$ cat config.mk
export PLATFORM = asap7
export DESIGN_NAME = hamming_enc_stream
export DESIGN_NICKNAME = d
export VERILOG_FILES = /design/src/rtl/hamming_enc_stream.sv
export SDC_FILE = /design/constraint.sdc
export NUM_CORES = 1
export LEC_CHECK = 0
export BUFFER_PORTS_ARGS = -buffer_cell BUFx2_ASAP7_75t_R
export CORE_ASPECT_RATIO = 0.75
export CORE_MARGIN = 1
export CORE_UTILIZATION = 40
export CORNER = BC
export DETAILED_ROUTE_END_ITERATION = 16
export GPL_TIMING_DRIVEN = 0
export PLACE_DENSITY = 0.66
export SYNTH_ARGS = -nofsm -noshare
export SYNTH_HDL_FRONTEND = slang
export SYNTH_SLANG_ARGS = --single-unit
$ cat constraint.sdc
# times in ps, capacitances in fF
create_clock -name clk -period 540 [get_ports clk]
set_input_delay 27 -clock clk [delete_from_list [all_inputs] [get_ports clk]]
set_output_delay 27 -clock clk [all_outputs]
set_load 5 [all_outputs]
$ cat src/rtl/hamming_enc_stream.sv
// hamming_enc_stream
// Byte-stream Hamming(7,4) encoder. Each accepted byte is split into two
// nibbles (low first); each nibble is presented as a registered 7-bit
// codeword on a valid/ready output. An optional per-byte error-injection
// position flips one codeword bit after parity generation so a downstream
// decoder's correction path can be exercised.
//
// Ports:
//   clk           sole clock, rising edge
//   rst_n         asynchronous active-low reset
//   in_data       byte to encode
//   in_valid      in_data is valid
//   in_ready      byte accepted this cycle (combinational from state/out_ready)
//   inj_pos       0: no injection, 1..7: flip codeword bit inj_pos-1
//   out_codeword  registered 7-bit codeword, bit i = Hamming position i+1
//   out_valid     out_codeword is valid
//   out_ready     downstream consumes the codeword this cycle
//   out_last      high while the high-nibble codeword is presented
//   cw_count      wrapping count of codewords handed off
module hamming_enc_stream #(
  parameter int CNT_W = 16
) (
  input  logic             clk,
  input  logic             rst_n,
  input  logic [7:0]       in_data,
  input  logic             in_valid,
  output logic             in_ready,
  input  logic [2:0]       inj_pos,
  output logic [6:0]       out_codeword,
  output logic             out_valid,
  input  logic             out_ready,
  output logic             out_last,
  output logic [CNT_W-1:0] cw_count
);

  typedef enum logic [1:0] {
    EMPTY = 2'd0,
    LOW   = 2'd1,
    HIGH  = 2'd2
  } state_t;

  state_t     state;
  logic [3:0] hi_nib;
  logic [2:0] inj_hold;
  logic       accept;
  logic       handoff;

  // Data bits sit at positions 3,5,6,7; parity at 1,2,4.
  function automatic logic [6:0] encode(input logic [3:0] d);
    return {d[3], d[2], d[1], d[1] ^ d[2] ^ d[3],
            d[0], d[0] ^ d[2] ^ d[3], d[0] ^ d[1] ^ d[3]};
  endfunction

  function automatic logic [6:0] inject(input logic [6:0] cw, input logic [2:0] pos);
    logic [6:0] mask;
    mask = (pos == 3'd0) ? 7'd0 : (7'd1 << (pos - 3'd1));
    return cw ^ mask;
  endfunction

  // A new byte can enter when nothing is held, or when the final codeword
  // of the current byte leaves on this same edge (no bubble).
  assign in_ready = (state == EMPTY) || ((state == HIGH) && out_ready);
  assign accept   = in_valid && in_ready;
  assign handoff  = out_valid && out_ready;

  // Held byte payload: only consulted while state != EMPTY, so no reset needed.
  always_ff @(posedge clk) begin
    if (accept) begin
      hi_nib   <= in_data[7:4];
      inj_hold <= inj_pos;
    end
  end

  // Control FSM with registered outputs.
  always_ff @(posedge clk or negedge rst_n) begin
    if (!rst_n) begin
      state        <= EMPTY;
      out_codeword <= 7'd0;
      out_valid    <= 1'b0;
      out_last     <= 1'b0;
    end else begin
      case (state)
        EMPTY: begin
          if (in_valid) begin
            state        <= LOW;
            out_codeword <= inject(encode(in_data[3:0]), inj_pos);
            out_valid    <= 1'b1;
            out_last     <= 1'b0;
          end
        end
        LOW: begin
          if (out_ready) begin
            state        <= HIGH;
            out_codeword <= inject(encode(hi_nib), inj_hold);
            out_last     <= 1'b1;
          end
        end
        HIGH: begin
          if (out_ready) begin
            if (in_valid) begin
              state        <= LOW;
              out_codeword <= inject(encode(in_data[3:0]), inj_pos);
              out_valid    <= 1'b1;
              out_last     <= 1'b0;
            end else begin
              state     <= EMPTY;
              out_valid <= 1'b0;
              out_last  <= 1'b0;
            end
          end
        end
        default: begin
          state     <= EMPTY;
          out_valid <= 1'b0;
          out_last  <= 1'b0;
        end
      endcase
    end
  end

  // Handoff counter, wraps naturally at 2^CNT_W.
  always_ff @(posedge clk or negedge rst_n) begin
    if (!rst_n) begin
      cw_count <= '0;
    end else if (handoff) begin
      cw_count <= cw_count + 1'b1;
    end
  end

endmodule

=== Word level (Yosys, flattened, before mapping) ===
Index checks and enable logic that the tools add are counted.

* Register bits after elaboration: 34
* Input bits: 15

* Add/sub/neg operators: 3
* Equal/unequal tests: 5
* Shifts and indexed selects: 2
* Multiplexer cells: 19
* Bitwise operators: 15
* Reductions and logical operators: 11

{| class="wikitable"
|+ Operator list
! operator !! number
|-
| 7-bit two-way mux || 5
|-
| 7-bit case mux with 3 select lines || 1
|-
| 16-bit by 1-bit adder with 16-bit output (second input constant) || 1
|-
| 1-bit by 3-bit << shifter with 7-bit output (first input constant) || 2
|-
| 7-bit bitwise XOR || 2
|-
| 1-bit bitwise XOR || 12
|-
| 3-bit AND reduction || 3
|-
| 1-bit two-way mux || 7
|-
| 3-bit zero test || 2
|-
| 2-bit two-way mux || 3
|-
| 2-bit != test (second input constant) || 3
|-
| 1-bit case mux with 3 select lines || 2
|-
| 2-bit case mux with 3 select lines || 1
|-
| 3-bit by 1-bit subtractor with 3-bit output (second input constant) || 2
|-
| 1-bit logical AND || 3
|-
| 3-bit nonzero test || 1
|-
| 2-bit by 1-bit equality test with 1-bit output (second input constant) || 1
|-
| 2-bit equality test (second input constant) || 1
|-
| 2-bit zero test || 1
|-
| 1-bit logical OR || 1
|-
| 1-bit inverter || 1
|}

=== Logic depth before layout (Yosys ltp) ===
Gate-level depths: netlist of run 1.

* Depth after elaboration: 7
* Gate-level depth with buffers: 7

=== Worst setup path after synthesis of run 1 ===
OpenSTA, ideal clock, no wires.

* Path kind: flip-flop to flip-flop
* Start: reg cw_count[4]
* End: reg cw_count[15]
* Library setup time: 15.6 ps
* Arrival time: 182.4 ps
* Required time: 524.4 ps
* Path slack: 342.0 ps
* Cell stages (with the launch flop): 7
* Period minus slack after synthesis: 198.0 ps
* Cell sequence: DFFASRHQNx1 OR3x1 OR5x1 BUFx3 OR3x1 OR3x1 XNOR2x1

* Word-level cells in the longest chain between the ends: 1

{| class="wikitable"
|+ Ends and longest elaborated chain
! item !! RTL line !! RTL
|-
| start, declared || 33 || <nowiki>output logic [CNT_W-1:0] cw_count</nowiki>
|-
| start signal, assigned || 126 || <nowiki>cw_count <= cw_count + 1'b1;</nowiki>
|-
| 16-bit by 1-bit adder with 16-bit output || 126 ||
|}

Every way passes these cells.
A chain may end at the register's enable or synchronous reset.

=== Worst setup path in the final report of run 1 ===
Ends and elaborated chain as after synthesis.

==> results of run 1 <==
final cells by class:
type | instances | area, um^2
fill | 394 | 33.1
multi-input combinational | 121 | 13.8
sequential | 33 | 11.9
timing repair buffer | 43 | 3.13
tap | 52 | 1.52
inverter | 33 | 1.49
tie | 26 | 1.14
buffer | 8 | 0.671
clock buffer | 6 | 0.598
clock inverter | 2 | 0.146
power by group through the flow:
stage | clock network (W) | logic (W) | registers (W)
4_1_cts | 0.0000617 | 0.000323 | 0.000190
2_1_floorplan | 0 | 0.000268 | 0.000188
6_report | 0.0000601 | 0.000320 | 0.000190
3_3_place_gp | 0 | 0.000320 | 0.000192
5_1_grt | 0.0000645 | 0.000335 | 0.000193
3_5_place_dp | 0 | 0.000322 | 0.000193
cell usage in the layout, fill, tap and decap left out, types with 3 or more instances in the layout:
cell type	n
XNOR2x1_ASAP7_75t_R	3
INVx1_ASAP7_75t_R	32
XNOR2x2_ASAP7_75t_R	26
AND3x1_ASAP7_75t_R	8
AND2x2_ASAP7_75t_R	7
OR5x1_ASAP7_75t_R	3
NOR2x1_ASAP7_75t_R	12
OAI21x1_ASAP7_75t_R	5
OR3x1_ASAP7_75t_R	11
XOR2x2_ASAP7_75t_R	3
NAND2x1_ASAP7_75t_R	3
DFFHQNx1_ASAP7_75t_R	7
AOI21x1_ASAP7_75t_R	3
BUFx2_ASAP7_75t_R	54
OA211x2_ASAP7_75t_R	4
AO21x1_ASAP7_75t_R	20
DFFASRHQNx1_ASAP7_75t_R	26
TIEHIx1_ASAP7_75t_R	26
AO32x1_ASAP7_75t_R	3
cell families (layout without fill, tap and decap cells):
kind of cell / after synthesis / in the layout
other cells: 1 / 26
compound gates: 39 / 39
buf+inv: 41 / 92
simple gates: 50 / 50
xor+xnor: 32 / 32
flops: 33 / 33
stage by stage:
stage | hold slack, ps | util, % | cell area, um^2 | power [W] | worst slack (ps)
after detailed placement | 40.7 | 49.3 | 33.3 | 0.000516 | 335
final | 2.96 | 51.0 | 34.4 | 0.000570 | 332
after floorplan | 10.1 | - | 29.0 | 0.000456 | 342
after global routing | 0.442 | 51.0 | 34.4 | 0.000592 | 328
after global placement | 39.5 | 49.3 | 33.3 | 0.000512 | 336
after CTS | 1.32 | 51.0 | 34.4 | 0.000575 | 333
repair_timing:
| item | in CTS | in global routing |
|---|---|---|
| endpoints found under the hold margin | 16 | 0 |
| hold buffers | 5 | 0 |
| resized for setup | 0 | 0 |
worst max-delay path by stage:
stage / slack [ps] / to / startpoint / depth (start not counted)
floorplan: 342 / cw_count[15]$_DFFE_PN0P_ / cw_count[4]$_DFFE_PN0P_ / 6
global placement: 336 / cw_count[15]$_DFFE_PN0P_ / cw_count[4]$_DFFE_PN0P_ / 6
detailed placement: 335 / cw_count[15]$_DFFE_PN0P_ / cw_count[4]$_DFFE_PN0P_ / 6
CTS: 333 / cw_count[15]$_DFFE_PN0P_ / cw_count[4]$_DFFE_PN0P_ / 6
global route: 328 / cw_count[15]$_DFFE_PN0P_ / cw_count[2]$_DFFE_PN0P_ / 6
finish: 332 / cw_count[15]$_DFFE_PN0P_ / cw_count[4]$_DFFE_PN0P_ / 6
sequential cells by signal (all words and copies together), names as in the netlist:
register	count
cw_count	16
out_codeword	7
hi_nib	4
inj_hold	3
out_last	1
out_valid	1
state	1
critical path: stages, from the launching register on:
cell and delay (ps):
DFFASRHQNx1_ASAP7_75t_R 55, OR3x1_ASAP7_75t_R 24, OR5x1_ASAP7_75t_R 32, BUFx3_ASAP7_75t_R 19, OR3x1_ASAP7_75t_R 28, OR3x1_ASAP7_75t_R 28, XNOR2x1_ASAP7_75t_R 10
metal layers:
layer / share of wire (%) / up-vias / GRT usage (%) / wire, um
M5: 4.4 / 0 / 2.21 / 21
M4: 7.7 / 29 / 1.87 / 37
M6: 0 / 0 / 0 / 0
M7: 0 / - / 0 / 0
M3: 42 / 85 / 10.1 / 202
M2: 46 / 1021 / 14.6 / 220
M1: - / 752 / - / -
==> results.json, run 1 <==
{
  "timing.critical_path.arrival_ps": 236,
  "setup_repair_after_global_routing_missed_its_margin": "no",
  "peak_supply_drop_mv": 3.56,
  "die-area_um2": 108,
  "area.growth.synth_to_final_pct": 23.3,
  "worstRegToRegCells": 6,
  "detail_route.first_pass.iterations": 2,
  "slew_violations": 0,
  "post_layout_nonfiller_instances": 324,
  "hpwl_um": 380,
  "detailroute.via_count": 1887,
  "postCtsSetupBuffers": 0,
  "synth-seq-area-share_pct": 42.6,
  "post_drt_via_cell_ratio": 5.82,
  "die_height_um": 9.23,
  "startpoint_type": "flip-flop",
  "detail_route.wl_per_cell_um": 1.48,
  "synth.most_common_cell": "INVx1_ASAP7_75t_R",
  "maximum_number_of_pins_on_one_net_before_global_route_repair": 27,
  "h_tree_levels": 2,
  "core-area_um2": 67.5,
  "combined_area_of_all_synthesized_cells_um2": 27.9,
  "crit_path_end_kind": "flip-flop",
  "vias_in_the_first_global_route": 1776,
  "total_leakage_power_nw": 18.2,
  "dominantRegCellSynth": "DFFASRHQNx1_ASAP7_75t_R",
  "synth_top_cells_by_area": "DFFASRHQNx1_ASAP7_75t_R 35%, XNOR2x2_ASAP7_75t_R 15%, DFFHQNx1_ASAP7_75t_R 7.3%, AO21x1_ASAP7_75t_R 6.3%, INVx1_ASAP7_75t_R 5.0%",
  "antenna_cells_inserted": 0,
  "drt_drc_violations_left": 0,
  "portBuffers": 38,
  "clkTransAtPathRegs_ps": 27,
  "ys_types": 29,
  "power.net_switching_w": 0.000227,
  "power.share.sequential_pct": 33.3,
  "worst-slew-pin-transition_ps": 84.2,
  "grt.overflow.total": 0,
  "cts_max_path_buffers": 2,
  "r2r-end": "cw_count[15]$_DFFE_PN0P_",
  "final_layout_size_suffix_gt1_share_pct": 38.6,
  "power_density_mw_per_mm2": 16600,
  "synth-adder-area-share_pct": 0,
  "aggregate_global_route_resource_usage_pct": 5.84,
  "grt_first_pass_wirelength_um": 810,
  "holdPathStages": 2,
  "tritoncts.num_buffers": 5,
  "finalCritPeriodShare_pct": 38.5,
  "maxCapViolations": 0,
  "route.final.wire_length_um": 481,
  "r2r_start": "cw_count[4]$_DFFE_PN0P_",
  "syn-mean-instance-area_um2": 0.142,
  "synth_compound_area_share_pct": 14.6,
  "worst_ep_required_time_ps": 568,
  "boundaryPins": 41,
  "drt.antenna.violating_nets": 0,
  "power.share.combinational_pct": 56.2,
  "final_setup_vio_count": 0,
  "net_count_final": 286,
  "drt_first_iter_violations": 45,
  "timing.setup.critical_path_class": "flip-flop to flip-flop",
  "yosys_synthesis_warning_count": 1,
  "ff2ff_setup_slack_ps": 332,
  "totalNegativeSetupSlack_ps": 0,
  "synth_top_cell_by_area": "DFFASRHQNx1_ASAP7_75t_R",
  "holdCritStartpoint": "out_ready",
  "gp_congestion": 0.515,
  "synthCells": 196,
  "min_to": "out_last$_DFFE_PN0P_",
  "ys_seq_elements": 33,
  "power.share.switching_pct": 39.7,
  "post_synth_xor_area_fraction_pct": 18.5,
  "result_of_the_run": "completed",
  "fmax_mhz": 4810,
  "period_minus_slack_ps": 208,
  "slew_headroom_pct": 73.7,
  "numPlacedInstances": 311,
  "pwr-share-clk_pct": 10.5,
  "total_count_of_hold_check_failures_in_the_final_report": 0,
  "synth_simple_gate_area_share_pct": 16.3,
  "tritoncts": "built",
  "synth_comb_area_leader": "XOR/XNOR gates",
  "fin_skew_ps": 4.23,
  "path_max_fanout": 6,
  "start_util_pct": 41.4,
  "clk_root_buffer_cell": "BUFx2_ASAP7_75t_R",
  "fp.dieW_um": 11.6,
  "internal_power_w": 0.000344,
  "clkLatencyLatePin_ps": 39,
  "fp-row-count": 26,
  "cts.sink_count": 33,
  "synth_async_reset_ratio_pct": 78.8,
  "ys_top_cells_by_count": "32 x INVx1_ASAP7_75t_R, 26 x DFFASRHQNx1_ASAP7_75t_R, 26 x XNOR2x2_ASAP7_75t_R, 20 x AO21x1_ASAP7_75t_R, 12 x NOR2x1_ASAP7_75t_R",
  "timing.hold.worst.class": "input port to flip-flop",
  "synth_top_cell_area_share_pct": 35.3
}
No activity file was read; power rests on OpenSTA's default activity.
==> run 2, diff against run 1 <==
Settings changed: PLACE_DENSITY 0.66 to 0.68.
Clock period 540 ps to 170 ps, I/O delays scaled along.
==> run 2 against run 1 <==
Effect of this change:
- the flow now finishes with violations (hold timing, setup timing)
- clock skew is 0.34 ps lower
- clock power rose to 3.8 times the previous value
- global-route usage about the same
- worst hold slack worse by 5.1 ps
- die area stayed put
- design area increased by 10%
- cell count is 12% higher
- count of clock-buffer cells in the layout grew 1
- flip-flop and latch count is the same
- combinational power grew to 3.7 times the previous value
- setup slack worse by 350 ps
- critical path type unchanged
==> results.json, run 2 (synthesized netlist as in run 1, its figures left out) <==
{
  "setup_repair_after_global_routing_missed_its_margin": "yes",
  "result_of_the_run": "complete, but fails checks",
  "cts_max_path_buffers": 2,
  "boundaryPins": 41,
  "timing.setup.critical_path_class": "flip-flop to flip-flop",
  "maximum_number_of_pins_on_one_net_before_global_route_repair": 27,
  "h_tree_levels": 2,
  "final_setup_vio_count": 11,
  "antenna_cells_inserted": 0,
  "clkTransAtPathRegs_ps": 26,
  "period_minus_slack_ps": 193,
  "crit_path_end_kind": "flip-flop",
  "clkLatencyLatePin_ps": 38,
  "timing.hold.worst.class": "input port to asynchronous set/reset pin",
  "cts.sink_count": 33,
  "total_leakage_power_nw": 22.0,
  "layout_cell_area_excl_fill_um2": 38.0,
  "startpoint_type": "flip-flop",
  "timing.critical_path.arrival_ps": 221,
  "drt-m2-wl_um": 212,
  "max_ffs_per_register": 16,
  "worst_ep_required_time_ps": 198,
  "fp-row-count": 26,
  "power_density_mw_per_mm2": 52200,
  "failed_checks": "hold timing, setup timing",
  "fmax_mhz": 5190,
  "vias_in_the_first_global_route": 1873,
  "detail_route.first_pass.iterations": 4,
  "slew_violations": 0,
  "highest_count_cells_in_the_layout_ignoring_fill_and_taps": "65 x BUFx2_ASAP7_75t_R, 32 x INVx1_ASAP7_75t_R, 26 x XNOR2x2_ASAP7_75t_R, 26 x DFFASRHQNx1_ASAP7_75t_R, 26 x TIEHIx1_ASAP7_75t_R",
  "slew_headroom_pct": 71.7,
  "drt_first_iter_violations": 21,
  "drt_drc_violations_left": 0,
  "area.growth.synth_to_final_pct": 36.2,
  "holdWs_ps": -2.15,
  "start_util_pct": 41.4,
  "layout_top_registers": "cw_count (16), out_codeword (7), hi_nib (4)",
  "total_count_of_hold_check_failures_in_the_final_report": 2,
  "grt_first_pass_wirelength_um": 811,
  "registers.top_by_ff_count": "cw_count",
  "tritoncts": "built",
  "finalCritPeriodShare_pct": 113,
  "fp.dieW_um": 11.6,
  "grt.overflow.total": 0,
  "post_drt_via_cell_ratio": 5.62,
  "gp_congestion": 0.529,
  "cpMostUsedCell": "OR3x1_ASAP7_75t_R",
  "worst-slew-pin-transition_ps": 90.7,
  "hpwl_um": 376,
  "wl_m4_um": 37,
  "die-area_um2": 108,
  "worstPathCellList": "OR3x1 > OR5x1 > BUFx3 > OR3x1 > OR3x1 > XNOR2x1",
  "path_max_fanout": 4,
  "aggregate_global_route_resource_usage_pct": 5.88,
  "totalNegativeSetupSlack_ps": -158,
  "final_layout_size_suffix_gt1_share_pct": 47.4,
  "maxCapViolations": 0,
  "timing.final.ws_setup_ps": -22.7,
  "critical_path.max_stage_delay_ps": 48,
  "peak_supply_drop_mv": 13.7,
  "route.final.wire_length_um": 501,
  "portBuffers": 38,
  "die_height_um": 9.23,
  "drt.antenna.violating_nets": 0,
  "wl_m3_um": 226,
  "core-area_um2": 67.5,
  "cpMaxStageDelayCell": "DFFASRHQNx1_ASAP7_75t_R",
  "detail_route.wl_per_cell_um": 1.38,
  "net_count_final": 324,
  "detailroute.via_count": 2036,
  "tritoncts.num_buffers": 5,
  "final_common_cell": "BUFx2_ASAP7_75t_R",
  "detailed_place.area_um2": 33.3,
  "clk_root_buffer_cell": "BUFx2_ASAP7_75t_R",
  "fin_skew_ps": 3.89
}
[run 2: changes by cell type in the layout (fill, tap and decap cells not counted)]
cell and change:
AO21x1_ASAP7_75t_R -1, INVx3_ASAP7_75t_R -2, DFFHQNx1_ASAP7_75t_R -3, BUFx3_ASAP7_75t_R +24, BUFx6f_ASAP7_75t_R +2, BUFx12_ASAP7_75t_R +1, BUFx2_ASAP7_75t_R +11, INVx4_ASAP7_75t_R +1
AO21x2_ASAP7_75t_R +1, AND2x2_ASAP7_75t_R -1, AND2x4_ASAP7_75t_R +1, DFFHQNx2_ASAP7_75t_R +3, BUFx4f_ASAP7_75t_R +1
[run 2: cell type report]
cell class                      instances  area, um^2
Clock buffer                            7       0.831
Tap cell                               52        1.52
Clock inverter                          1      0.0875
Multi-Input combinational cell        121        13.9
Timing Repair Buffer                   81        6.39
Inverter                               33        1.49
Sequential cell                        33        11.9
Fill cell                             373        29.5
Tie cell                               26        1.14
Buffer                                  8       0.729
[run 2: worst paths after layout]
path                                             start                          end  slack, ps  cells past startpoint
min in group clk                            inj_pos[1]        inj_hold[1]$_DFFE_PP_          2                      3
max                            cw_count[4]$_DFFE_PN0P_     cw_count[15]$_DFFE_PN0P_        -23                      6
max reg2reg                    cw_count[4]$_DFFE_PN0P_     cw_count[15]$_DFFE_PN0P_        -23                      6
min                                              rst_n     cw_count[12]$_DFFE_PN0P_         -2                      3
max in group asynchronous                        rst_n      cw_count[6]$_DFFE_PN0P_        145                      3
min reg2reg                out_codeword[5]$_DFFE_PN0P_  out_codeword[5]$_DFFE_PN0P_         40                      1
[run 2: metal layers]
metal	vias up	part of all wire (%)	GRT usage [%]
M7	-	0	0
M3	77	45	10.4
M6	0	0	0
M2	1103	42	13.7
M4	29	7.4	2.13
M5	0	5.2	2.71
M1	827	-	-
[run 2: worst max-delay path, delay by kind of cell (launching register included)]
family                    cells  cell delay (ps)
xor gates and xnor gates      1               10
DFF                           1               48
buffers and inverters         1               16
and+or+nand+nor               4              107
[run 2: report_power, final]
| part | switching (W) | internal (W) | total, W |
|---|---|---|---|
| sequential | 0.000109 | 0.000480 | 0.000589 |
| combinational | 0.000533 | 0.000634 | 0.00117 |
| clock | 0.000107 | 0.000123 | 0.000229 |
[run 2: stage by stage]
step,hold slack [ps],util (%),cells,setup WS (ps),power [W]
floorplan,-8.40,-,221,-28.0,0.00145
global placement,23.8,49.4,311,-34.7,0.00163
detailed placement,24.0,49.4,311,-36.1,0.00164
CTS,0.520,54.8,352,-25.2,0.00195
global route,1.20,56.3,362,-26.2,0.00205
finish,-2.15,56.3,362,-22.7,0.00198
[run 2: timing repair]
item                                   4_1_cts  5_1_grt
setup endpoints to repair                   19       19
setup buffers                               15       10
endpoints found under the hold margin       38        0
pin swaps                                    7       17
resized for setup                            3        6
hold buffers                                18        0
==> run 3, diff against run 2 <==
Settings changed: SKIP_LAST_GASP set to 1.
==> run 3 against run 2 <==
Effect of this change:
- the run still ends with hold timing, setup timing unresolved
- non-clock buffer count stayed put
- utilization did not move
- sequential share of layout area unchanged
- combinational power is essentially flat
- register-to-register slack about the same
- clock skew barely moved
- first-iteration DRC count shrank 29%
- count of clock-buffer cells in the layout stayed put
- wire length fell by 0.40%
- cell count stayed put
- design area did not move
- global-route usage did not move
==> results.json, run 3 (synthesized netlist as in run 1, its figures left out) <==
{
  "result_of_the_run": "complete, but fails checks",
  "failed_checks": "hold timing, setup timing",
  "portBuffers": 38,
  "maxCapViolations": 0,
  "aggregate_global_route_resource_usage_pct": 5.88,
  "fp.dieW_um": 11.6,
  "final_setup_vio_count": 11,
  "route.final.wire_length_um": 499,
  "drt_drc_violations_left": 0,
  "post_layout_nonfiller_instances": 362,
  "crit_path_end_kind": "flip-flop",
  "fmax_mhz": 5190,
  "timing.final.ws_setup_ps": -22.5,
  "power_density_mw_per_mm2": 52300,
  "boundaryPins": 41,
  "clkLatencyLatePin_ps": 38,
  "die_height_um": 9.23,
  "timing.setup.critical_path_class": "flip-flop to flip-flop",
  "antenna_cells_inserted": 0,
  "post_drt_via_cell_ratio": 5.65,
  "grt.overflow.total": 0,
  "highest_count_cells_in_the_layout_ignoring_fill_and_taps": "65 x BUFx2_ASAP7_75t_R, 32 x INVx1_ASAP7_75t_R, 26 x XNOR2x2_ASAP7_75t_R, 26 x DFFASRHQNx1_ASAP7_75t_R, 26 x TIEHIx1_ASAP7_75t_R",
  "max_ffs_per_register": 16,
  "layout_top_registers": "cw_count (16), out_codeword (7), hi_nib (4)",
  "detailroute.via_count": 2044,
  "setup_repair_after_global_routing_missed_its_margin": "yes",
  "die-area_um2": 108,
  "h_tree_levels": 2,
  "timing.critical_path.arrival_ps": 220,
  "worst-slew-pin-transition_ps": 90.7,
  "total_count_of_hold_check_failures_in_the_final_report": 2,
  "area.growth.synth_to_final_pct": 36.2,
  "cts.sink_count": 33,
  "final_layout_size_suffix_gt1_share_pct": 47.4,
  "maximum_number_of_pins_on_one_net_before_global_route_repair": 27,
  "slew_headroom_pct": 71.7,
  "drt.antenna.violating_nets": 0,
  "registers.top_by_ff_count": "cw_count",
  "clk_root_buffer_cell": "BUFx2_ASAP7_75t_R",
  "fp-row-count": 26,
  "period_minus_slack_ps": 193,
  "net_count_final": 324,
  "path_max_fanout": 4,
  "cts_max_path_buffers": 2,
  "vias_in_the_first_global_route": 1873,
  "hpwl_um": 376,
  "final_common_cell": "BUFx2_ASAP7_75t_R",
  "detail_route.wl_per_cell_um": 1.38,
  "tritoncts": "built",
  "finalCritPeriodShare_pct": 113,
  "grt_first_pass_wirelength_um": 811,
  "gp_congestion": 0.529,
  "critPathLaunch": "cw_count[4]$_DFFE_PN0P_",
  "startpoint_type": "flip-flop",
  "tritoncts.num_buffers": 5,
  "holdWs_ps": -2.14,
  "drt_first_iter_violations": 15,
  "start_util_pct": 41.4,
  "clkTransAtPathRegs_ps": 26,
  "peak_supply_drop_mv": 13.8,
  "numPlacedInstances": 311,
  "r2r_start": "cw_count[4]$_DFFE_PN0P_",
  "timing.hold.worst.class": "input port to asynchronous set/reset pin",
  "core-area_um2": 67.5,
  "finish.utilization_pct": 56.3,
  "detail_route.first_pass.iterations": 4,
  "worst_ep_required_time_ps": 198,
  "slew_violations": 0,
  "place_worst_setup_slack_ps": -36.1,
  "total_leakage_power_nw": 22.0,
  "fin_skew_ps": 3.89
}
run 3: cell counts in the layout (fill, tap and decap cells not counted):
No cell type changed its count.
run 3: area by class of cell:
type | instances | area, um^2
fillers | 373 | 29.5
repair buffers | 81 | 6.39
plain buffers | 8 | 0.729
multi-input cells | 121 | 13.9
well taps | 52 | 1.52
tie cells | 26 | 1.14
clock inverters | 1 | 0.0875
clock buffers | 7 | 0.831
inverters | 33 | 1.49
flip-flops and latches | 33 | 11.9
run 3: what timing repair did:
item,in CTS,in global routing
hold buffers,18,0
endpoints found under the hold margin,38,0
endpoints found under the setup margin,19,19
setup buffers,15,10
pin swaps,7,17
gates resized for setup,3,6
run 3: where the power goes:
group,switching [W],internal [W]
Clock,0.000107,0.000123
Sequential,0.000109,0.000480
Combinational,0.000534,0.000634
run 3: critical path, stage by stage (launching register included):
cell	delay, ps
DFFASRHQNx1_ASAP7_75t_R	48
OR3x1_ASAP7_75t_R	23
OR5x1_ASAP7_75t_R	32
BUFx3_ASAP7_75t_R	16
OR3x1_ASAP7_75t_R	25
OR3x1_ASAP7_75t_R	27
XNOR2x1_ASAP7_75t_R	10
run 3: final timing paths:
check	end	slack, ps	cells past startpoint
worst max register to register	cw_count[15]$_DFFE_PN0P_	-23	6
min in group clk	inj_hold[1]$_DFFE_PP_	2	3
worst min register to register	out_codeword[5]$_DFFE_PN0P_	40	1
worst max-delay path	cw_count[15]$_DFFE_PN0P_	-23	6
max in group asynchronous	cw_count[6]$_DFFE_PN0P_	145	3
worst min-delay path	cw_count[12]$_DFFE_PN0P_	-2	3
run 3: routing by layer:
metal / track usage [%] / vias to the layer above / part of all wire [%] / routed length [um]
M1: - / 827 / - / -
M2: 13.7 / 1108 / 42 / 212
M3: 10.4 / 80 / 45 / 226
M4: 2.13 / 29 / 7.0 / 35
M5: 2.71 / 0 / 5.2 / 26
M6: 0 / 0 / 0 / 0
M7: 0 / - / 0 / 0
run 3: per-stage QoR:
stage	power (W)	hold WS [ps]	TNS (ps)	cell area, um^2
detailed placement	0.00164	24.0	-184	33.3
global route	0.00205	1.20	-197	38.0
global placement	0.00163	23.8	-171	33.3
CTS	0.00195	0.520	-129	36.9
finish	0.00199	-2.14	-157	38.0
floorplan	0.00145	-8.40	-109	29.0
